The PDK used here is ASAP7 with modified .lib files: the timing, capacitance and power values were changed, while the .lef, .gds and wire RC files are unchanged. All results below are for the modified .lib, and differ from what the original PDK gives.

File: src/rtl/instruction_fetch_unit.sv
// instruction_fetch_unit
//   Owns the program counter, drives the word address into a combinational
//   instruction ROM and registers the returned word together with its address
//   into a valid/ready IF/ID stage. Supports decode stall and redirect flush.
//
//   Optional feature macro: IFU_HALT_EN
//     When defined, fetching the syscall word 32'h0000_000C delivers it
//     normally and then parks the unit in HALT (exit only via reset).
//     When undefined, the syscall word is an ordinary instruction and
//     halted is tied low.
//
//   Handshake (IF/ID output): out_valid=1 means out_instr/out_pc hold a valid
//   instruction. A transfer happens on a rising edge where out_valid && out_ready.
//   While out_valid=1 && out_ready=0 the outputs stay stable; only a redirect
//   flush or reset may drop them.
//
//   FSM state is observable through running (RUN) and halted (HALT);
//   both low means IDLE.

module instruction_fetch_unit #(
    parameter int ADDR_W   = 8,
    parameter int DATA_W   = 32,
    parameter int RESET_PC = 0
) (
    input  logic              clk,
    input  logic              rst_n,
    input  logic              start,
    output logic [ADDR_W-1:0] imem_addr,
    input  logic [DATA_W-1:0] imem_rdata,
    input  logic              redirect_valid,
    input  logic [ADDR_W-1:0] redirect_addr,
    output logic              out_valid,
    input  logic              out_ready,
    output logic [DATA_W-1:0] out_instr,
    output logic [ADDR_W-1:0] out_pc,
    output logic              running,
    output logic              halted
);

    typedef enum logic [1:0] {
        S_IDLE = 2'd0,
        S_RUN  = 2'd1,
        S_HALT = 2'd2
    } state_t;

    localparam logic [ADDR_W-1:0] PC_RST  = ADDR_W'(RESET_PC);
    localparam logic [ADDR_W-1:0] PC_ONE  = ADDR_W'(1);
`ifdef IFU_HALT_EN
    localparam logic [DATA_W-1:0] SYSCALL = DATA_W'(32'h0000_000C);
`endif

    state_t            state_q, state_d;
    logic [ADDR_W-1:0] pc_q, pc_d;
    logic              out_valid_q, out_valid_d;
    logic [DATA_W-1:0] out_instr_q, out_instr_d;
    logic [ADDR_W-1:0] out_pc_q, out_pc_d;

    // The IF/ID register can take a new word when empty or being drained.
    logic accept;
    assign accept = !out_valid_q || out_ready;

    // State and datapath registers; reset acts immediately and drops any
    // in-flight word.
    always_ff @(posedge clk or negedge rst_n) begin
        if (!rst_n) begin
            state_q     <= S_IDLE;
            pc_q        <= PC_RST;
            out_valid_q <= 1'b0;
            out_instr_q <= '0;
            out_pc_q    <= '0;
        end else begin
            state_q     <= state_d;
            pc_q        <= pc_d;
            out_valid_q <= out_valid_d;
            out_instr_q <= out_instr_d;
            out_pc_q    <= out_pc_d;
        end
    end

    // Next-state and datapath update: redirect beats capture, capture beats stall.
    always_comb begin
        state_d     = state_q;
        pc_d        = pc_q;
        out_valid_d = out_valid_q;
        out_instr_d = out_instr_q;
        out_pc_d    = out_pc_q;

        case (state_q)
            S_IDLE: begin
                // No fetching here; a redirect only repositions the PC.
                out_valid_d = 1'b0;
                if (redirect_valid) begin
                    pc_d = redirect_addr;
                end
                if (start) begin
                    state_d = S_RUN;
                end
            end

            S_RUN: begin
                if (redirect_valid) begin
                    // Flush: the word at the old PC is discarded.
                    pc_d        = redirect_addr;
                    out_valid_d = 1'b0;
                end else if (accept) begin
                    out_instr_d = imem_rdata;
                    out_pc_d    = pc_q;
                    out_valid_d = 1'b1;
                    pc_d        = pc_q + PC_ONE;  // wraps modulo 2**ADDR_W
`ifdef IFU_HALT_EN
                    if (imem_rdata == SYSCALL) begin
                        // Syscall is delivered, then fetching stops at its address.
                        pc_d    = pc_q;
                        state_d = S_HALT;
                    end
`endif
                end
            end

            S_HALT: begin
                // Only the pending word may still leave; redirects are ignored.
                if (out_valid_q && out_ready) begin
                    out_valid_d = 1'b0;
                end
            end

            default: begin
                state_d     = S_IDLE;
                out_valid_d = 1'b0;
            end
        endcase
    end

    assign imem_addr = pc_q;
    assign out_valid = out_valid_q;
    assign out_instr = out_instr_q;
    assign out_pc    = out_pc_q;
    assign running   = (state_q == S_RUN);
`ifdef IFU_HALT_EN
    assign halted    = (state_q == S_HALT);
`else
    assign halted    = 1'b0;
`endif

endmodule

File: config.mk
export PLATFORM = asap7
export DESIGN_NAME = instruction_fetch_unit
export DESIGN_NICKNAME = d
export VERILOG_FILES = /design/src/rtl/instruction_fetch_unit.sv
export SDC_FILE = /design/constraint.sdc
export NUM_CORES = 1
export LEC_CHECK = 0
export BC_NLDM_LIB_FILES = /design/modified/asap7sc7p5t_AO_RVT_FF_nldm_211120.lib /design/modified/asap7sc7p5t_INVBUF_RVT_FF_nldm_220122.lib /design/modified/asap7sc7p5t_OA_RVT_FF_nldm_211120.lib /design/modified/asap7sc7p5t_SIMPLE_RVT_FF_nldm_211120.lib /design/modified/asap7sc7p5t_SEQ_RVT_FF_nldm_220123.lib
export BUFFER_PORTS_ARGS = -buffer_cell BUFx4_ASAP7_75t_R
export CAP_MARGIN = 20
export CORE_ASPECT_RATIO = 0.75
export CORE_UTILIZATION = 52
export CORNER = BC
export CTS_BUF_LIST = BUFx8_ASAP7_75t_R
export CTS_CLUSTER_DIAMETER = 20
export DETAILED_ROUTE_END_ITERATION = 10
export PLACE_DENSITY = 0.86
export SETUP_SLACK_MARGIN = 30.0
export SKIP_LAST_GASP = 1
export SLEW_MARGIN = 10
export SYNTH_ARGS = -nofsm -noshare
export SYNTH_HDL_FRONTEND = slang
export SYNTH_SLANG_ARGS = --single-unit
File: constraint.sdc
# times in ps, capacitances in fF
create_clock -name clk -period 150 [get_ports clk]
set_input_delay 15 -clock clk [delete_from_list [all_inputs] [get_ports clk]]
set_output_delay 15 -clock clk [all_outputs]
set_load 1 [all_outputs]
File: asap7_excerpts/config.mk
# From asap7/config.mk (excerpt)
# A value set with ?= is a default, which the design's own settings replace.
export DONT_USE_CELLS          = *x1p*_ASAP7* *xp*_ASAP7*
export DONT_USE_CELLS          += SDF* ICG*
export IO_PLACER_H             ?= M4
export IO_PLACER_V             ?= M5
export PLACE_DENSITY ?= 0.60
export MIN_ROUTING_LAYER       ?= M2
export MIN_CLK_ROUTING_LAYER   ?= M4
export MAX_ROUTING_LAYER       ?= M7
File: asap7_excerpts/tech.lef
# From asap7/lef/asap7_tech_1x_201209.lef (excerpt)
LAYER M1
  TYPE ROUTING ;
  DIRECTION VERTICAL ;
  PITCH 0.036 ;
  WIDTH 0.018 ;
END M1
LAYER M2
  TYPE ROUTING ;
  DIRECTION HORIZONTAL ;
  WIDTH 0.018 ;
  PITCH 0.045 0.036 ;
END M2
LAYER M3
  TYPE ROUTING ;
  DIRECTION VERTICAL ;
  PITCH 0.036 ;
  WIDTH 0.018 ;
END M3
LAYER M4
  TYPE ROUTING ;
  DIRECTION HORIZONTAL ;
  PITCH 0.048 ;
  WIDTH 0.024 ;
END M4
LAYER M5
  TYPE ROUTING ;
  DIRECTION VERTICAL ;
  PITCH 0.048 ;
  WIDTH 0.024 ;
END M5
LAYER M6
  TYPE ROUTING ;
  DIRECTION HORIZONTAL ;
  PITCH 0.064 ;
  WIDTH 0.032 ;
END M6
LAYER M7
  TYPE ROUTING ;
  DIRECTION VERTICAL ;
  PITCH 0.064 ;
  WIDTH 0.032 ;
  TYPE ROUTING ;
  DIRECTION VERTICAL ;
END M7
# From asap7/lef/asap7sc7p5t_28_R_1x_220121a.lef (excerpt)
SITE asap7sc7p5t
  CLASS CORE ;
  SIZE 0.054 BY 0.270 ;
END asap7sc7p5t
File: asap7_excerpts/setRC.tcl
# From asap7/setRC.tcl (excerpt)
# kohm/um and fF/um, for estimates until the routed wires are extracted.
set_layer_rc -layer M2 -resistance 4.62311E-02 -capacitance 1.84542E-01
set_layer_rc -layer M3 -resistance 3.63251E-02 -capacitance 1.53955E-01
set_layer_rc -layer M4 -resistance 2.03083E-02 -capacitance 1.89434E-01
set_layer_rc -layer M5 -resistance 1.93005E-02 -capacitance 1.71593E-01
set_layer_rc -layer M6 -resistance 1.18619E-02 -capacitance 1.76146E-01
set_layer_rc -layer M7 -resistance 1.25311E-02 -capacitance 1.47030E-01
set_wire_rc -signal -resistance 3.23151E-02 -capacitance 1.73323E-01
set_wire_rc -clock -resistance 5.13971E-02 -capacitance 1.44549E-01
File: asap7_excerpts/modified/cells.lib
/* Modified .lib (not the original ASAP7 values) */
/* An excerpt, not the whole library; the values are the modified ones that the flow read. Cells:
   for some kinds of gate, the type with the most instances after synthesis (run 1). It also covers
   part of the worst setup path after layout (run 1). Delay tables are given for some arcs of that
   path, cut to the rows and columns near its slews and loads. Further tables are examples, with
   their first few index points only. Units and nominal conditions, the same in each file, are given
   once. Everything else is left out. */
/* /design/modified/asap7sc7p5t_AO_RVT_FF_nldm_211120.lib (modified) */
library (asap7sc7p5t_AO_RVT_FF_nldm_211120) {
  delay_model : table_lookup;
  capacitive_load_unit (1,ff);
  leakage_power_unit : "1pW";
  time_unit : "1ps";
  voltage_unit : "1V";
  nom_voltage : 0.77;
  lu_table_template (delay_template_7x7_x1) {
    variable_1 : input_net_transition;
    variable_2 : total_output_net_capacitance;
  }
  power_lut_template (power_template_7x7_x1) {
    variable_1 : input_transition_time;
    variable_2 : total_output_net_capacitance;
  }
  cell (AO21x1_ASAP7_75t_R) {
    area : 0.08748;
    leakage_power () {
      value : 72.9934;
    }
    pin (Y) {
      direction : output;
      function : "(A1 * A2) + (B)";
      timing () {
        related_pin : "A2";
        timing_sense : positive_unate;
        timing_type : combinational;
        cell_rise (delay_template_7x7_x1) {
          index_1 ("10, 20");
          index_2 ("0.72, 1.44, 2.88");
          values ( \
            "8.2638, 9.62418, 12.0668", \
            "9.56598, 10.9597, 13.4195" \
          );
        }
      }
      internal_power () {
        related_pin : "B";
        when : "(!A1 * !A2)";
        rise_power (power_template_7x7_x1) {
          index_1 ("5, 10");
          index_2 ("0.72, 1.44");
          values ( \
            "0.130791, 0.136944", \
            "0.124511, 0.129574" \
          );
        }
      }
    }
    pin (A1) {
      direction : input;
      capacitance : 0.700609;
      rise_capacitance : 0.700609;
      fall_capacitance : 0.691105;
    }
    pin (A2) {
      direction : input;
      capacitance : 0.716615;
      rise_capacitance : 0.716615;
      fall_capacitance : 0.716421;
    }
    pin (B) {
      direction : input;
      capacitance : 0.716943;
      rise_capacitance : 0.708304;
      fall_capacitance : 0.716943;
    }
  }
}
/* /design/modified/asap7sc7p5t_INVBUF_RVT_FF_nldm_220122.lib (modified) */
library (asap7sc7p5t_INVBUF_RVT_FF_nldm_211120) {
  lu_table_template (delay_template_7x7_x1) {
    variable_1 : input_net_transition;
    variable_2 : total_output_net_capacitance;
  }
  cell (BUFx2_ASAP7_75t_R) {
    area : 0.0729;
    leakage_power () {
      value : 116.551;
    }
    pin (Y) {
      direction : output;
      function : "A";
      timing () {
        related_pin : "A";
        timing_sense : positive_unate;
        timing_type : combinational;
        cell_rise (delay_template_7x7_x1) {
          index_1 ("5, 10, 20");
          index_2 ("1.44, 2.88, 5.76");
          values ( \
            "10.0097, 11.8137, 15.0126", \
            "11.2125, 13.0119, 16.2127", \
            "13.344, 15.1322, 18.3249" \
          );
        }
      }
    }
    pin (A) {
      direction : input;
      capacitance : 0.588583;
      rise_capacitance : 0.588583;
      fall_capacitance : 0.58824;
    }
  }
  cell (INVx1_ASAP7_75t_R) {
    area : 0.04374;
    leakage_power () {
      value : 57.7307;
    }
    pin (Y) {
      direction : output;
      function : "!A";
      timing () {
        related_pin : "A";
        timing_sense : negative_unate;
        timing_type : combinational;
        cell_rise (delay_template_7x7_x1) {
          index_1 ("5, 10");
          index_2 ("0.72, 1.44");
          values ( \
            "4.68473, 6.46604", \
            "6.01789, 7.98289" \
          );
        }
      }
    }
    pin (A) {
      direction : input;
      capacitance : 0.676879;
      rise_capacitance : 0.676841;
      fall_capacitance : 0.676879;
    }
  }
}
/* /design/modified/asap7sc7p5t_OA_RVT_FF_nldm_211120.lib (modified) */
library (asap7sc7p5t_OA_RVT_FF_nldm_211120) {
  lu_table_template (delay_template_7x7_x1) {
    variable_1 : input_net_transition;
    variable_2 : total_output_net_capacitance;
  }
  cell (OA21x2_ASAP7_75t_R) {
    area : 0.10206;
    leakage_power () {
      value : 210.74;
    }
    pin (Y) {
      direction : output;
      function : "(A1 * B) + (A2 * B)";
      timing () {
        related_pin : "A1";
        timing_sense : positive_unate;
        timing_type : combinational;
        cell_rise (delay_template_7x7_x1) {
          index_1 ("5, 10");
          index_2 ("1.44, 2.88");
          values ( \
            "10.8883, 12.65", \
            "11.9057, 13.6678" \
          );
        }
      }
    }
    pin (A1) {
      direction : input;
      capacitance : 0.853333;
      rise_capacitance : 0.841966;
      fall_capacitance : 0.853333;
    }
    pin (A2) {
      direction : input;
      capacitance : 0.894916;
      rise_capacitance : 0.894916;
      fall_capacitance : 0.894821;
    }
    pin (B) {
      direction : input;
      capacitance : 0.878123;
      rise_capacitance : 0.878123;
      fall_capacitance : 0.868368;
    }
  }
}
/* /design/modified/asap7sc7p5t_SIMPLE_RVT_FF_nldm_211120.lib (modified) */
library (asap7sc7p5t_SIMPLE_RVT_FF_nldm_250407) {
  lu_table_template (delay_template_7x7) {
    variable_1 : input_net_transition;
    variable_2 : total_output_net_capacitance;
  }
  power_lut_template (power_template_7x7) {
    variable_1 : input_transition_time;
    variable_2 : total_output_net_capacitance;
  }
  cell (AND3x1_ASAP7_75t_R) {
    area : 0.08748;
    cell_leakage_power : 104.461;
    leakage_power () {
      value : 104.461;
    }
    pin (Y) {
      direction : output;
      function : "(A * B * C)";
      timing () {
        related_pin : "A";
        timing_sense : positive_unate;
        timing_type : combinational;
        cell_rise (delay_template_7x7) {
          index_1 ("5, 10, 20");
          index_2 ("0.72, 1.44");
          values ( \
            "11.3844, 13.2347", \
            "12.292, 14.132", \
            "14.0911, 15.9407" \
          );
        }
      }
      internal_power () {
        related_pin : "C";
        rise_power (power_template_7x7) {
          index_1 ("5, 10");
          index_2 ("0.72, 1.44");
          values ( \
            "0.282457, 0.290128", \
            "0.274129, 0.281717" \
          );
        }
      }
    }
    pin (A) {
      direction : input;
      capacitance : 0.783986;
      rise_capacitance : 0.782906;
      fall_capacitance : 0.783986;
    }
    pin (B) {
      direction : input;
      capacitance : 0.734936;
      rise_capacitance : 0.734936;
      fall_capacitance : 0.721531;
    }
    pin (C) {
      direction : input;
      capacitance : 0.7745;
      rise_capacitance : 0.7745;
      fall_capacitance : 0.760174;
    }
  }
  cell (NAND2x1_ASAP7_75t_R) {
    area : 0.08748;
    cell_leakage_power : 96.3901;
    leakage_power () {
      value : 96.3901;
    }
    pin (Y) {
      direction : output;
      function : "(!A) + (!B)";
      timing () {
        related_pin : "A";
        timing_sense : negative_unate;
        timing_type : combinational;
        cell_rise (delay_template_7x7) {
          index_1 ("5, 10");
          index_2 ("0.72, 1.44, 2.88");
          values ( \
            "5.27336, 6.6349, 9.28152", \
            "6.38791, 7.75758, 10.4222" \
          );
        }
      }
    }
    pin (A) {
      direction : input;
      capacitance : 1.25162;
      rise_capacitance : 1.25162;
      fall_capacitance : 1.21256;
    }
    pin (B) {
      direction : input;
      capacitance : 1.25344;
      rise_capacitance : 1.25157;
      fall_capacitance : 1.25344;
    }
  }
  cell (NOR2x1_ASAP7_75t_R) {
    area : 0.08748;
    cell_leakage_power : 48.1665;
    leakage_power () {
      value : 48.1665;
    }
    pin (Y) {
      direction : output;
      function : "(!A * !B)";
      timing () {
        related_pin : "A";
        timing_sense : negative_unate;
        timing_type : combinational;
        cell_rise (delay_template_7x7) {
          index_1 ("5, 10, 20");
          index_2 ("0.72, 1.44");
          values ( \
            "4.39324, 5.61638", \
            "5.18236, 6.44454", \
            "6.199, 7.70387" \
          );
        }
      }
    }
    pin (A) {
      direction : input;
      capacitance : 1.15481;
      rise_capacitance : 1.11592;
      fall_capacitance : 1.15481;
    }
    pin (B) {
      direction : input;
      capacitance : 1.17044;
      rise_capacitance : 1.17044;
      fall_capacitance : 1.16836;
    }
  }
  cell (OR3x4_ASAP7_75t_R) {
    area : 0.13122;
    pin (Y) {
      direction : output;
      function : "(A) + (B) + (C)";
      timing () {
        related_pin : "A";
        timing_sense : positive_unate;
        timing_type : combinational;
        cell_fall (delay_template_7x7) {
          index_1 ("10, 20");
          index_2 ("2.88, 5.76");
          values ( \
            "29.7358, 32.7148", \
            "32.191, 35.1644" \
          );
        }
      }
    }
    pin (A) {
      direction : input;
      capacitance : 0.850781;
      rise_capacitance : 0.850781;
      fall_capacitance : 0.849595;
    }
    pin (B) {
      direction : input;
      capacitance : 0.797303;
      rise_capacitance : 0.781732;
      fall_capacitance : 0.797303;
    }
    pin (C) {
      direction : input;
      capacitance : 0.834956;
      rise_capacitance : 0.818565;
      fall_capacitance : 0.834956;
    }
  }
  cell (OR4x2_ASAP7_75t_R) {
    area : 0.11664;
    cell_leakage_power : 188.755;
    leakage_power () {
      value : 188.755;
    }
    pin (Y) {
      direction : output;
      function : "(A) + (B) + (C) + (D)";
      timing () {
        related_pin : "C";
        timing_sense : positive_unate;
        timing_type : combinational;
        cell_fall (delay_template_7x7) {
          index_1 ("10, 20");
          index_2 ("2.88, 5.76");
          values ( \
            "31.0804, 35.696", \
            "32.6011, 37.2167" \
          );
        }
      }
    }
    pin (A) {
      direction : input;
      capacitance : 0.854039;
      rise_capacitance : 0.854039;
      fall_capacitance : 0.852546;
    }
    pin (B) {
      direction : input;
      capacitance : 0.798161;
      rise_capacitance : 0.782955;
      fall_capacitance : 0.798161;
    }
    pin (C) {
      direction : input;
      capacitance : 0.795188;
      rise_capacitance : 0.779333;
      fall_capacitance : 0.795188;
    }
    pin (D) {
      direction : input;
      capacitance : 0.81863;
      rise_capacitance : 0.800817;
      fall_capacitance : 0.81863;
    }
  }
  cell (TIEHIx1_ASAP7_75t_R) {
    area : 0.04374;
    cell_leakage_power : 0.726471;
    leakage_power () {
      value : 0.726471;
    }
    pin (H) {
      direction : output;
      function : "1";
    }
  }
  cell (XNOR2x1_ASAP7_75t_R) {
    area : 0.17496;
    cell_leakage_power : 171.061;
    leakage_power () {
      value : 171.061;
    }
    pin (Y) {
      direction : output;
      function : "(A * B) + (!A * !B)";
      timing () {
        related_pin : "B";
        timing_sense : non_unate;
        timing_type : combinational;
        cell_rise (delay_template_7x7) {
          index_1 ("10, 20");
          index_2 ("0.72, 1.44, 2.88");
          values ( \
            "8.95841, 10.9448, 14.8247", \
            "10.7972, 13.1159, 17.2855" \
          );
        }
      }
    }
    pin (A) {
      direction : input;
      capacitance : 2.10153;
      rise_capacitance : 2.04573;
      fall_capacitance : 2.10153;
    }
    pin (B) {
      direction : input;
      capacitance : 2.12405;
      rise_capacitance : 2.10619;
      fall_capacitance : 2.12405;
    }
  }
}
/* /design/modified/asap7sc7p5t_SEQ_RVT_FF_nldm_220123.lib (modified) */
library (asap7sc7p5t_SEQ_RVT_FF_nldm_220123) {
  lu_table_template (delay_template_7x7) {
    variable_1 : input_net_transition;
    variable_2 : total_output_net_capacitance;
  }
  power_lut_template (passive_power_template_7x1) {
    variable_1 : input_transition_time;
  }
  cell (DFFASRHQNx1_ASAP7_75t_R) {
    area : 0.37908;
    leakage_power () {
      value : 194.484;
    }
    pin (QN) {
      direction : output;
      function : "IQN";
      timing () {
        related_pin : "CLK";
        timing_sense : non_unate;
        timing_type : rising_edge;
        cell_fall (delay_template_7x7) {
          index_1 ("10, 20");
          index_2 ("1.44, 2.88, 5.76");
          values ( \
            "32.7428, 37.6697, 45.1814", \
            "34.9236, 39.8573, 47.3694" \
          );
        }
      }
    }
    pin (CLK) {
      direction : input;
      capacitance : 0.588688;
      rise_capacitance : 0.588688;
      fall_capacitance : 0.588461;
      internal_power () {
        when : "(!D * !RESETN * !SETN * !QN)";
        rise_power (passive_power_template_7x1) {
          index_1 ("5, 10");
          values ( \
            "0.337845, 0.332957" \
          );
        }
      }
    }
    pin (D) {
      direction : input;
      capacitance : 0.729412;
      rise_capacitance : 0.729412;
      fall_capacitance : 0.725998;
    }
    pin (RESETN) {
      direction : input;
      capacitance : 0.939404;
      rise_capacitance : 0.939404;
      fall_capacitance : 0.936355;
    }
    pin (SETN) {
      direction : input;
      capacitance : 1.36242;
      rise_capacitance : 1.35967;
      fall_capacitance : 1.36242;
    }
    ff (IQN,IQNN) {
      clear : "!SETN";
      clocked_on : "CLK";
      next_state : "!D";
      preset : "!RESETN";
    }
  }
}
(results with the modified .lib)
After elaboration in Yosys (flattened, before gate mapping)
Cells that the tools add are included.
{ "totals": {"elab_cells": 34, "ff_bits": 51, "inputBits": 45, "latch_bits": 0, "n_memories": 0, "out_inout_bits": 51, "mem_bits_ro": 0, "ram_bits": 0} }
{ "op_classes": {"n_reduce_logical": 10, "eq_ne": 6, "div_mod_pow": 0, "bitwise_logic": 2, "magnitude_cmp": 0, "n_addsub": 1, "multipliers": 0, "n_shift": 0, "n_mux": 10} }
{ "ops": {"columns": ["cell", "count"], "rows": [
  ["8-bit two-way mux", 3],
  ["8-bit case mux with 2 select lines", 1],
  ["8-bit by 1-bit adder with 8-bit output (second input constant)", 1],
  ["2-bit inequality test (second input constant)", 3],
  ["3-bit AND reduction", 2],
  ["2-bit case mux with 2 select lines", 1],
  ["2-bit AND reduction", 2],
  ["1-bit two-way mux", 3],
  ["3-bit by 2-bit inequality test with 1-bit output (second input constant)", 1],
  ["2-bit by 1-bit equality test with 1-bit output (second input constant)", 1],
  ["2-bit equality test (second input constant)", 1],
  ["2-bit logical NOT", 1],
  ["2-bit two-way mux", 1],
  ["1-bit NOT", 2],
  ["1-bit case mux with 2 select lines", 1],
  ["2-bit nonzero test", 1],
  ["2-bit OR reduction", 1],
  ["1-bit logical AND", 1],
  ["1-bit logical NOT", 1],
  ["1-bit logical OR", 1]
]} }

Longest topological paths before layout
Gate-level depths: netlist (run 1).
{ "depth": {"word_depth": 5, "ltp_mapped": 5, "mapped_depth_nobuf": 4} }

Worst setup path before layout (run 1)
No wires, ideal clock.
{ "synth_path": {"kind": "reg-to-reg", "start": "register pc_q[0] (netlist: imem_addr[0])", "end": "register pc_q[6] (netlist: imem_addr[6])", "path_slack_ps": 13.7, "stages_incl_launch_ff": 5, "n_path_buf": 0, "setup_time_ps": 11.3, "period_less_slack_ps": 136.3, "arrival_time_ps": 125.1, "t_required_ps": 138.7, "cell_sequence": "DFFASRHQNx1 > OR4x2 > OR5x1 > XNOR2x1 > AO21x2"} }
{ "synth_via": {"elab_chain_len": 4} }
{ "synth_lines": {"columns": ["element", "line", "text"], "rows": [
  ["from (decl)", "53", "logic [ADDR_W-1:0] pc_q, pc_d;"],
  ["from (signal assigned)", "73", "pc_q <= pc_d;"],
  ["8-bit by 1-bit adder with 8-bit output", "109", "pc_d = pc_q + PC_ONE;"],
  ["8-bit two-way mux", "105", "end else if (accept) begin"],
  ["8-bit two-way mux", "101", "if (redirect_valid) begin"],
  ["8-bit case mux with 2 select lines", "88", "case (state_q)"]
]} }
No other way between the ends. The select of a mux whose other input is x is not followed.
A chain may end at the register's enable or synchronous reset.

Final worst setup path (run 1)
{ "layout_path": {"start": "register pc_q[1] (netlist: imem_addr[1])", "end": "register pc_q[4] (netlist: imem_addr[4])"} }
Same word-level chain as after synthesis.

Use of the excerpt's cells after synthesis (run 1)
{ "synth_cell_usage": {"columns": ["lib_cell", "count", "total_area_um2"], "rows": [
  ["DFFASRHQNx1", 50, 18.954],
  ["INVx1", 50, 2.187],
  ["AO21x1", 48, 4.199],
  ["AND3x1", 32, 2.799],
  ["BUFx2", 15, 1.094],
  ["OA21x2", 10, 1.021],
  ["OR4x2", 4, 0.467],
  ["XNOR2x1", 3, 0.525],
  ["NOR2x1", 2, 0.175],
  ["OR3x4", 1, 0.131],
  ["NAND2x1", 1, 0.087],
  ["TIEHIx1", 1, 0.044],
  ["types not in the excerpt (10)", 20, 2.085],
  ["all cells", 237, 33.767]
]} }

Slew, load and delay along the final worst setup path (run 1)
With extracted wires. A load is pins plus wire; the timer also models wire resistance, so a delay can differ from the table's value at that load.
{ "layout_launch": {"kind": "reg-to-reg", "launch_clock_arrival_ps": 29.3} }
{ "layout_path_arcs": {"columns": ["lib_cell", "pins", "edges", "input_wire_delay_ps", "input_transition_ps", "fanout", "load_fF", "arc_delay_ps"], "rows": [
  ["DFFASRHQNx1", "CLK -> QN", "rise -> fall", 0.0, 12.4, 2, 2.52, 36.9],
  ["OR4x2", "C -> Y", "fall -> fall", 0.3, 19.9, 4, 3.94, 34.0],
  ["OR3x4", "A -> Y", "fall -> fall", 0.8, 17.5, 1, 2.46, 31.0],
  ["XNOR2x1", "B -> Y", "fall -> rise", 0.4, 11.8, 1, 1.10, 10.4],
  ["AO21x1", "A2 -> Y", "rise -> rise", 0.1, 15.2, 1, 0.81, 9.1]
]} }
{ "layout_path_end": {"arrival_time_ps": 152.3, "t_required_ps": 168.8, "path_slack_ps": 16.5} }

(results with the modified .lib)
==> results.py, run 1 <==
metrics = {
    "run_status": {
        "status": "finished clean",
    },
    "sta": {
        "min_period_over_period_pct": 89.0,
        "maxSlewViolCount": 0,
        "slew_headroom_pct": 66.3,
        "finClkSkew_ps": 2.33,
        "max_freq_mhz": 7490,
        "finalHoldViolCount": 0,
        "layout_min_cycle_time_ps": 133,
        "finalSetupViolations": 0,
        "holdWs_ps": 1.18,
        "tightest_slew_ps": 108,
        "worst_slack_ps": 16.5,
        "rsz0062_at_grt": "true",
        "finalSetupTns_ps": 0,
    },
    "worst_hold_path": {
        "hold_depth": 2,
        "min_from": "start",
        "holdPathEnd": "state_q[0]",
        "min_path_type": "in2reg",
    },
    "layout": {
        "drive_gt1_share_pct": 39.0,
        "antennaDiodeCount": 0,
        "areaGrowthSynthToFinish_pct": 45.6,
        "fillCellCount": 299,
        "layout.nets": 436,
    },
    "flow_run": {
        "drv_cap": 0,
    },
    "worst_setup_path": {
        "r2r_slack_ps": 17,
        "startpoint_type": "flip-flop",
        "reg2regPathDepth": 4,
        "r2r-end": "imem_addr[4]",
        "critPathKind": "reg2reg",
        "path_delay_family": "simple AND/OR/NAND/NOR gates",
        "critical_path.cell_chain": "OR4x2 > OR3x4 > XNOR2x1 > AO21x1",
        "cp_max_fo": 4,
        "required_ps": 169,
        "crit_buf_inv": 0,
        "rr_startpoint": "imem_addr[1]",
        "cp_slowest_cell": "DFFASRHQNx1",
        "worstPathArrival_ps": 152,
        "cp-end-kind": "flip-flop",
        "slowest_delay_ps": 37,
    },
    "floorplanning": {
        "rows": 25,
        "die_w_um": 11.3,
        "initial_core_util_pct": 54.2,
        "io_pins": 96,
        "die_y_um": 8.98,
        "coreArea_um2": 62.3,
        "die-area_um2": 101,
    },
    "detailed_routing": {
        "wl_m3_um": 352,
        "wl_um": 788,
        "dr.pass1.iters": 3,
        "drcViolationCount": 0,
        "route.layer.m2.wl_um": 271,
        "drtIter0Drc": 71,
        "maxUsedRoutingLayer": "M5",
        "via_per_inst": 6.14,
        "wl_per_cell_um": 1.78,
        "ant_nets": 0,
        "wl_m4_um": 123,
        "vias": 2716,
    },
    "placed_design": {
        "gp_congestion": 0.549,
        "portBuffers": 94,
        "hpwl_um": 568,
        "place_ws_ps": 18.6,
    },
    "power": {
        "p_total_mw": 1.32,
        "cellPowerDensity_nw_per_um2": 26800,
        "ir_drop_mv": 10.4,
        "p_leak_nw": 32.4,
    },
    "logic_synthesis": {
        "synth_cell_types": 22,
        "ys_seq_area_share_pct": 56.1,
        "syn_inst": 237,
        "synth_seq_cells": 50,
        "synth_area_per_cell_um2": 0.142,
        "yosys_warnings": 1,
        "netlist_area_um2": 33.8,
    },
    "clock_tree": {
        "cts-root-buf": "BUFx8",
        "clkSlewWorstSetupHoldPaths_ps": 12,
        "clock_sinks": 50,
        "clockBufferDepth": 2,
        "clk_latency_ps": 30,
        "htreeDepth": 2,
        "tritoncts": "built",
        "cts_buffers": 5,
    },
    "grt": {
        "grt_pass1_vias": 2552,
        "grt_max_degree": 51,
        "grt_pass1_wl_um": 1220,
        "grt_overflow": 0,
        "grt_usage_pct": 9.54,
    },
}
-- routing by layer --
layer / vias up / track usage [%]
M1: 1007 / -
M6: 0 / 0
M2: 1410 / 21.9
M7: - / 0
M5: 0 / 3.38
M3: 252 / 18.0
M4: 47 / 3.70
-- report_power, final --
part | switching [mW] | internal [mW] | leakage, nW
clock network | 0.195 | 0.162 | 1.31
registers | 0.0256 | 0.495 | 5.96
logic | 0.190 | 0.249 | 25.1
total | 0.411 | 0.906 | 32.4
-- how the worst max path moves through the flow --
stage / startpoint / to / cells after the start
floorplan: imem_addr[0] / imem_addr[6] / 4
global placement: imem_addr[1] / imem_addr[6] / 4
detailed placement: imem_addr[1] / imem_addr[6] / 4
CTS: imem_addr[0] / imem_addr[6] / 4
global route: imem_addr[1] / imem_addr[6] / 4
finish: imem_addr[1] / imem_addr[4] / 4
-- worst register-to-register path, stage by stage, from the launching register on --
cell	delay, ps
DFFASRHQNx1	37
OR4x2	34
OR3x4	32
XNOR2x1	11
AO21x1	9
-- kinds of logic (layout without fill, tap and decap cells) --
group	after synthesis	in the layout	share of synthesized area, %
buffers and inverters	66	172	9.89
AOI/OAI and AO/OA	62	62	16.9
and+or+nand+nor	51	51	13.9
DFF	50	50	56.1
xor gates and xnor gates	6	6	2.98
other	2	51	0.259
-- Yosys cell counts --
cell	count	share of area, %
BUFx2	15	3.2
OR2x2	2	0.52
TIEHIx1	1	0.13
TIELOx1	1	0.13
NAND2x1	1	0.26
XNOR2x2	3	1.4
OR3x1	1	0.26
OR4x2	4	1.4
AO21x2	1	0.30
AO21x1	48	12
AND3x1	32	8.3
AND2x2	6	1.6
AO22x1	2	0.78
DFFASRHQNx1	50	56
NOR2x1	2	0.52
INVx2	1	0.17
OA21x2	10	3.0
OR5x1	2	0.69
INVx1	50	6.5
OR3x4	1	0.39
OAI21x1	1	0.35
XNOR2x1	3	1.6
-- through the flow --
stage	instances	utilization, %	cell area, um2
final	442	78.9	49.2
after global routing	442	78.9	49.2
after CTS	437	77.9	48.6
after detailed placement	423	74.8	46.6
after global placement	423	74.8	46.6
after floorplan	286	-	35.9
-- timing repair --
item	4_1_cts	5_1_grt
hold buffers	2	1
endpoints found under the setup margin	50	48
gates resized for setup	11	4
setup buffers	4	2
gates cloned	0	2
pin swaps	4	2
endpoints found under the hold margin	2	3
-- area by class of cell --
class | count | area, um2 | share of cell area, %
multi-input combinational | 119 | 11.5 | 23.5
timing repair buffer | 113 | 11.6 | 23.6
inverter | 51 | 2.30 | 4.68
clock buffer | 5 | 0.875 | 1.78
sequential | 50 | 19.0 | 38.5
tap | 50 | 1.46 | 2.96
clock inverter | 3 | 0.233 | 0.474
tie | 51 | 2.23 | 4.54
-- state kept, by name (all words and copies together), names as in the netlist --
register and cells:
imem_addr 8, out_instr 32, out_pc 8, out_valid 1, state_q 1
-- cell usage in the layout (no fill, tap or decap) --
cell	Yosys	layout
OR4x2	4	4
OR2x6	0	1
BUFx2	15	5
BUFx6f	0	3
INVx1	50	47
INVx6	0	1
BUFx12f	0	1
OR2x2	2	1
XNOR2x1	3	3
AO21x1	48	48
BUFx8	0	5
TIEHIx1	1	50
NAND2x1	1	1
AND3x1	32	32
BUFx4	0	94
BUFx4f	0	2
AO22x1	2	2
BUFx3	0	8
OAI21x1	1	1
NOR2x2	0	1
TIELOx1	1	1
NOR2x1	2	1
INVx3	0	1
OA21x2	10	10
AND2x2	6	6
INVx2	1	5
DFFASRHQNx1	50	50
XNOR2x2	3	3
OR5x1	2	2
AO21x2	1	1
OR3x1	1	1
OR3x4	1	1
Note: power is estimated with default switching activity, not from simulation.
==> run 2: changes to the inputs <==
Settings changed: BUFFER_PORTS_ARGS -buffer_cell BUFx4_ASAP7_75t_R to -buffer_cell BUFx2_ASAP7_75t_R.
(results with the modified .lib)
==> results.py, run 2 (synthesis results as in run 1) <==
metrics = {
    "sta": {
        "tightest_slew_ps": 80.1,
        "finalHoldViolCount": 0,
        "max_freq_mhz": 7710,
        "layout_min_cycle_time_ps": 130,
        "finalSetupTns_ps": 0,
        "min_period_over_period_pct": 86.5,
        "rsz0062_at_grt": "true",
        "slew_headroom_pct": 75.0,
        "maxSlewViolCount": 0,
        "finalSetupViolations": 0,
        "finClkSkew_ps": 1.79,
    },
    "floorplanning": {
        "io_pins": 96,
        "die_y_um": 8.98,
        "initial_core_util_pct": 54.2,
        "die-area_um2": 101,
        "rows": 25,
        "coreArea_um2": 62.3,
        "die_w_um": 11.3,
    },
    "detailed_routing": {
        "drtIter0Drc": 79,
        "ant_nets": 0,
        "via_per_inst": 6.00,
        "drcViolationCount": 0,
        "dr.pass1.iters": 3,
        "wl_per_cell_um": 1.68,
        "vias": 2830,
        "wl_um": 795,
    },
    "layout": {
        "multi_input_area_um2": 11.5,
        "fillCellCount": 321,
        "areaGrowthSynthToFinish_pct": 44.6,
        "antennaDiodeCount": 0,
        "final_common_cell": "BUFx2",
        "seq_area_um2": 19.0,
        "largest_reg_flops": 32,
        "mostFrequentLayoutCells": "BUFx2 (128), DFFASRHQNx1 (50), TIEHIx1 (50), AO21x1 (48), INVx1 (46)",
        "layout.nets": 468,
        "drive_gt1_share_pct": 43.8,
    },
    "run_status": {
        "status": "finished clean",
    },
    "worst_setup_path": {
        "critPathKind": "reg2reg",
        "rr_startpoint": "imem_addr[0]",
        "required_ps": 168,
        "cp_max_fo": 4,
        "reg2regPathDepth": 4,
        "r2r-end": "imem_addr[4]",
        "worstPathArrival_ps": 148,
        "cp-end-kind": "flip-flop",
        "r2r_slack_ps": 20,
        "startpoint_type": "flip-flop",
    },
    "clock_tree": {
        "cts-root-buf": "BUFx8",
        "tritoncts": "built",
        "clk_latency_ps": 29,
        "clkSlewWorstSetupHoldPaths_ps": 11,
        "htreeDepth": 2,
        "cts_buffers": 5,
        "clockBufferDepth": 2,
        "clock_sinks": 50,
    },
    "power": {
        "cellPowerDensity_nw_per_um2": 25500,
        "p_leak_nw": 30.2,
        "ir_drop_mv": 8.35,
        "p_total_mw": 1.25,
    },
    "grt": {
        "grt_pass1_vias": 2697,
        "grt_overflow": 0,
        "grt_usage_pct": 9.62,
        "grt_max_degree": 27,
        "grt_pass1_wl_um": 1230,
    },
    "placed_design": {
        "portBuffers": 94,
        "hpwl_um": 550,
        "gp_congestion": 0.559,
    },
    "worst_hold_path": {
        "hold_depth": 3,
        "min_path_type": "in2reg",
        "holdPathEnd": "out_instr[8]",
        "min_from": "imem_rdata[8]",
    },
    "flow_run": {
        "drv_cap": 0,
    },
}
## run 2: cell count changes in the layout (fill, tap and decap cells not counted)
cell	previous run	this run
INVx1	47	46
BUFx6f	3	7
BUFx2	5	128
INVx6	1	0
BUFx3	8	9
INVx3	1	0
BUFx4	94	0
INVx4	0	1
NAND2x2	0	1
OR2x6	1	0
OR2x2	1	2
BUFx4f	2	0
NAND2x1	1	0
## run 2: worst max-delay path by stage
| stage | endpoint | slack (ps) | depth (start not counted) | start |
|---|---|---|---|---|
| floorplan | imem_addr[6] | 19 | 4 | imem_addr[0] |
| global placement | imem_addr[6] | 21 | 4 | imem_addr[1] |
| detailed placement | imem_addr[6] | 20 | 4 | imem_addr[1] |
| CTS | imem_addr[4] | 22 | 4 | imem_addr[0] |
| global route | imem_addr[6] | 18 | 4 | imem_addr[0] |
| finish | imem_addr[4] | 20 | 4 | imem_addr[0] |
## run 2: cell type report
| class | count | area share, % |
|---|---|---|
| sequential | 50 | 38.8 |
| multi-input combinational | 119 | 23.6 |
| timing repair buffer | 145 | 23.4 |
| inverter | 51 | 4.78 |
| tie | 51 | 4.57 |
| tap | 50 | 2.99 |
| clock buffer | 5 | 1.79 |
| clock inverter | 1 | 0.119 |
## run 2: stage by stage
| step | area [um2] | hold slack [ps] | setup WS (ps) | utilization [%] | cells |
|---|---|---|---|---|---|
| finish | 48.8 | 0.380 | 20.3 | 78.3 | 472 |
| global route | 48.8 | 0.204 | 17.9 | 78.3 | 472 |
| CTS | 47.7 | 0.0783 | 21.9 | 76.6 | 466 |
| detailed placement | 43.9 | 23.5 | 19.6 | 70.4 | 423 |
| global placement | 43.9 | 23.5 | 21.3 | 70.4 | 423 |
| floorplan | 35.9 | 1.82 | 18.9 | - | 286 |
## run 2: timing repair
item / in CTS / in global routing
gates cloned: 0 / 1
hold buffers: 30 / 4
resized for setup: 3 / 25
setup buffers: 7 / 1
endpoints found under the hold margin: 31 / 4
pin swaps: 4 / 5
setup endpoints to repair: 32 / 35
## run 2: worst max-delay path: stages (launching register included)
cell	delay (ps)
DFFASRHQNx1	34
OR4x2	34
OR3x4	31
XNOR2x1	10
AO21x1	9
## run 2: layer usage
metal	GRT usage [%]	wire length (um)	up-vias
M6	0	0	0
M3	18.7	370	235
M5	3.42	42	0
M1	-	-	1068
M7	0	0	-
M2	20.6	263	1476
M4	4.59	117	51
## run 2: power breakdown
group          internal [mW]  leakage, nW  switching (mW)
logic                  0.209         23.2           0.196
registers              0.496         5.96          0.0243
clock network          0.151         1.08           0.169
total                  0.856         30.2           0.390
==> run 3: changes to the inputs <==
Settings changed: CORE_ASPECT_RATIO 0.75 to 0.7, SETUP_SLACK_MARGIN 30.0 to 20.0.
(results with the modified .lib)
==> results.py, run 3 (synthesis results as in run 1) <==
metrics = {
    "run_status": {
        "status": "finished with violations",
        "violations": "hold timing",
    },
    "clock_tree": {
        "clk_latency_ps": 30,
        "cts-root-buf": "BUFx8",
        "clockBufferDepth": 2,
        "tritoncts": "built",
        "htreeDepth": 2,
        "clkSlewWorstSetupHoldPaths_ps": 13,
        "clock_sinks": 50,
        "cts_buffers": 5,
    },
    "detailed_routing": {
        "via_per_inst": 5.93,
        "dr.pass1.iters": 3,
        "wl_m4_um": 100,
        "drcViolationCount": 0,
        "drtIter0Drc": 68,
        "maxUsedRoutingLayer": "M5",
        "wl_um": 742,
        "wl_m3_um": 327,
        "wl_per_cell_um": 1.58,
        "vias": 2787,
        "ant_nets": 0,
        "route.layer.m2.wl_um": 271,
    },
    "sta": {
        "tightest_slew_ps": 58.5,
        "finalHoldViolCount": 2,
        "holdWs_ps": -0.889,
        "finalSetupViolations": 0,
        "max_freq_mhz": 7850,
        "slew_headroom_pct": 81.7,
        "finClkSkew_ps": 1.94,
        "maxSlewViolCount": 0,
        "finalSetupTns_ps": 0,
        "layout_min_cycle_time_ps": 127,
        "min_period_over_period_pct": 84.9,
        "rsz0062_at_grt": "true",
    },
    "placed_design": {
        "portBuffers": 94,
        "gp_congestion": 0.517,
        "placed_cells": 423,
        "hpwl_um": 551,
    },
    "layout": {
        "fillCellCount": 301,
        "final_cells": 470,
        "final_common_cell": "BUFx2",
        "mostFrequentLayoutCells": "BUFx2 (131), INVx1 (50), DFFASRHQNx1 (50), TIEHIx1 (50), AO21x1 (48)",
        "final_util_pct": 77.5,
        "largest_reg_flops": 32,
        "areaGrowthSynthToFinish_pct": 42.1,
        "seq_area_um2": 19.0,
        "antennaDiodeCount": 0,
        "layout.nets": 466,
        "drive_gt1_share_pct": 42.7,
        "multi_input_area_um2": 11.4,
    },
    "worst_setup_path": {
        "startpoint_type": "flip-flop",
        "required_ps": 170,
        "cp-end-kind": "flip-flop",
        "cp_max_fo": 4,
        "worstPathArrival_ps": 148,
        "critPathKind": "reg2reg",
    },
    "floorplanning": {
        "rows": 24,
        "die_w_um": 11.6,
        "die_y_um": 8.74,
        "die-area_um2": 102,
        "initial_core_util_pct": 54.5,
        "coreArea_um2": 61.9,
        "io_pins": 96,
    },
    "grt": {
        "grt_max_degree": 28,
        "grt_overflow": 0,
        "grt_usage_pct": 9.08,
        "grt_pass1_wl_um": 1200,
        "grt_pass1_vias": 2576,
    },
    "power": {
        "p_leak_nw": 28.7,
        "p_total_mw": 1.26,
        "ir_drop_mv": 8.47,
        "cellPowerDensity_nw_per_um2": 26300,
    },
    "flow_run": {
        "drv_cap": 0,
    },
    "worst_hold_path": {
        "min_path_type": "in2async",
    },
}
[run 3: cell count changes in the layout (fill, tap and decap cells not counted)]
cell / previous run / this run
INVx2: 5 / 2
BUFx2: 128 / 131
NAND2x1: 0 / 1
INVx3: 0 / 1
BUFx6f: 7 / 0
INVx5: 0 / 1
INVx4: 1 / 0
INVx1: 46 / 50
BUFx12f: 1 / 0
BUFx3: 9 / 12
NAND2x2: 1 / 0
[run 3: repair_timing]
item / CTS / global route
hold buffers: 34 / 3
setup endpoints to repair: 3 / 4
setup buffers: 1 / 1
resized for setup: 0 / 1
endpoints found under the hold margin: 34 / 3
[run 3: path summary, 6_finish.rpt]
check,start,to,slack (ps),depth (start not counted)
min in group clk,redirect_addr[2],imem_addr[2],0.2,3
max,imem_addr[3],imem_addr[6],23,4
min,rst_n,out_instr[7],-0.9,2
min reg2reg,out_instr[8],out_instr[8],35,2
max reg2reg,imem_addr[3],imem_addr[6],23,4
max in group asynchronous,rst_n,out_instr[17],134,2
[run 3: critical path, stage by stage, from the launching register on]
cell and delay, ps:
DFFASRHQNx1 34, OR4x2 33, OR5x1 29, XNOR2x1 11
AO21x2 10
[run 3: metrics by stage]
step	cell area (um2)	setup WS [ps]
after floorplan	35.9	18.9
after global placement	43.9	20.5
after detailed placement	43.9	19.7
after CTS	47.6	20.8
after global routing	48.0	18.0
final	48.0	22.6
[run 3: area by class of cell]
type	count	share of cell area (%)
inverter	51	4.68
multi-input combinational	119	23.9
sequential	50	39.5
tap	48	2.92
timing repair buffer	143	22.1
tie	51	4.65
clock buffer	5	1.82
clock inverter	3	0.486
[run 3: metal layers]
layer	track usage (%)	vias up
M7	0	-
M3	16.1	235
M1	-	1065
M5	3.48	0
M2	21.8	1437
M6	0	0
M4	3.58	50
[run 3: power by group]
group          internal (mW)  leakage [nW]  switching, mW  total [mW]
registers              0.495          5.96         0.0246       0.520
logic                  0.199          21.4          0.190       0.389
clock network          0.161          1.31          0.190       0.351
total                  0.856          28.7          0.405        1.26
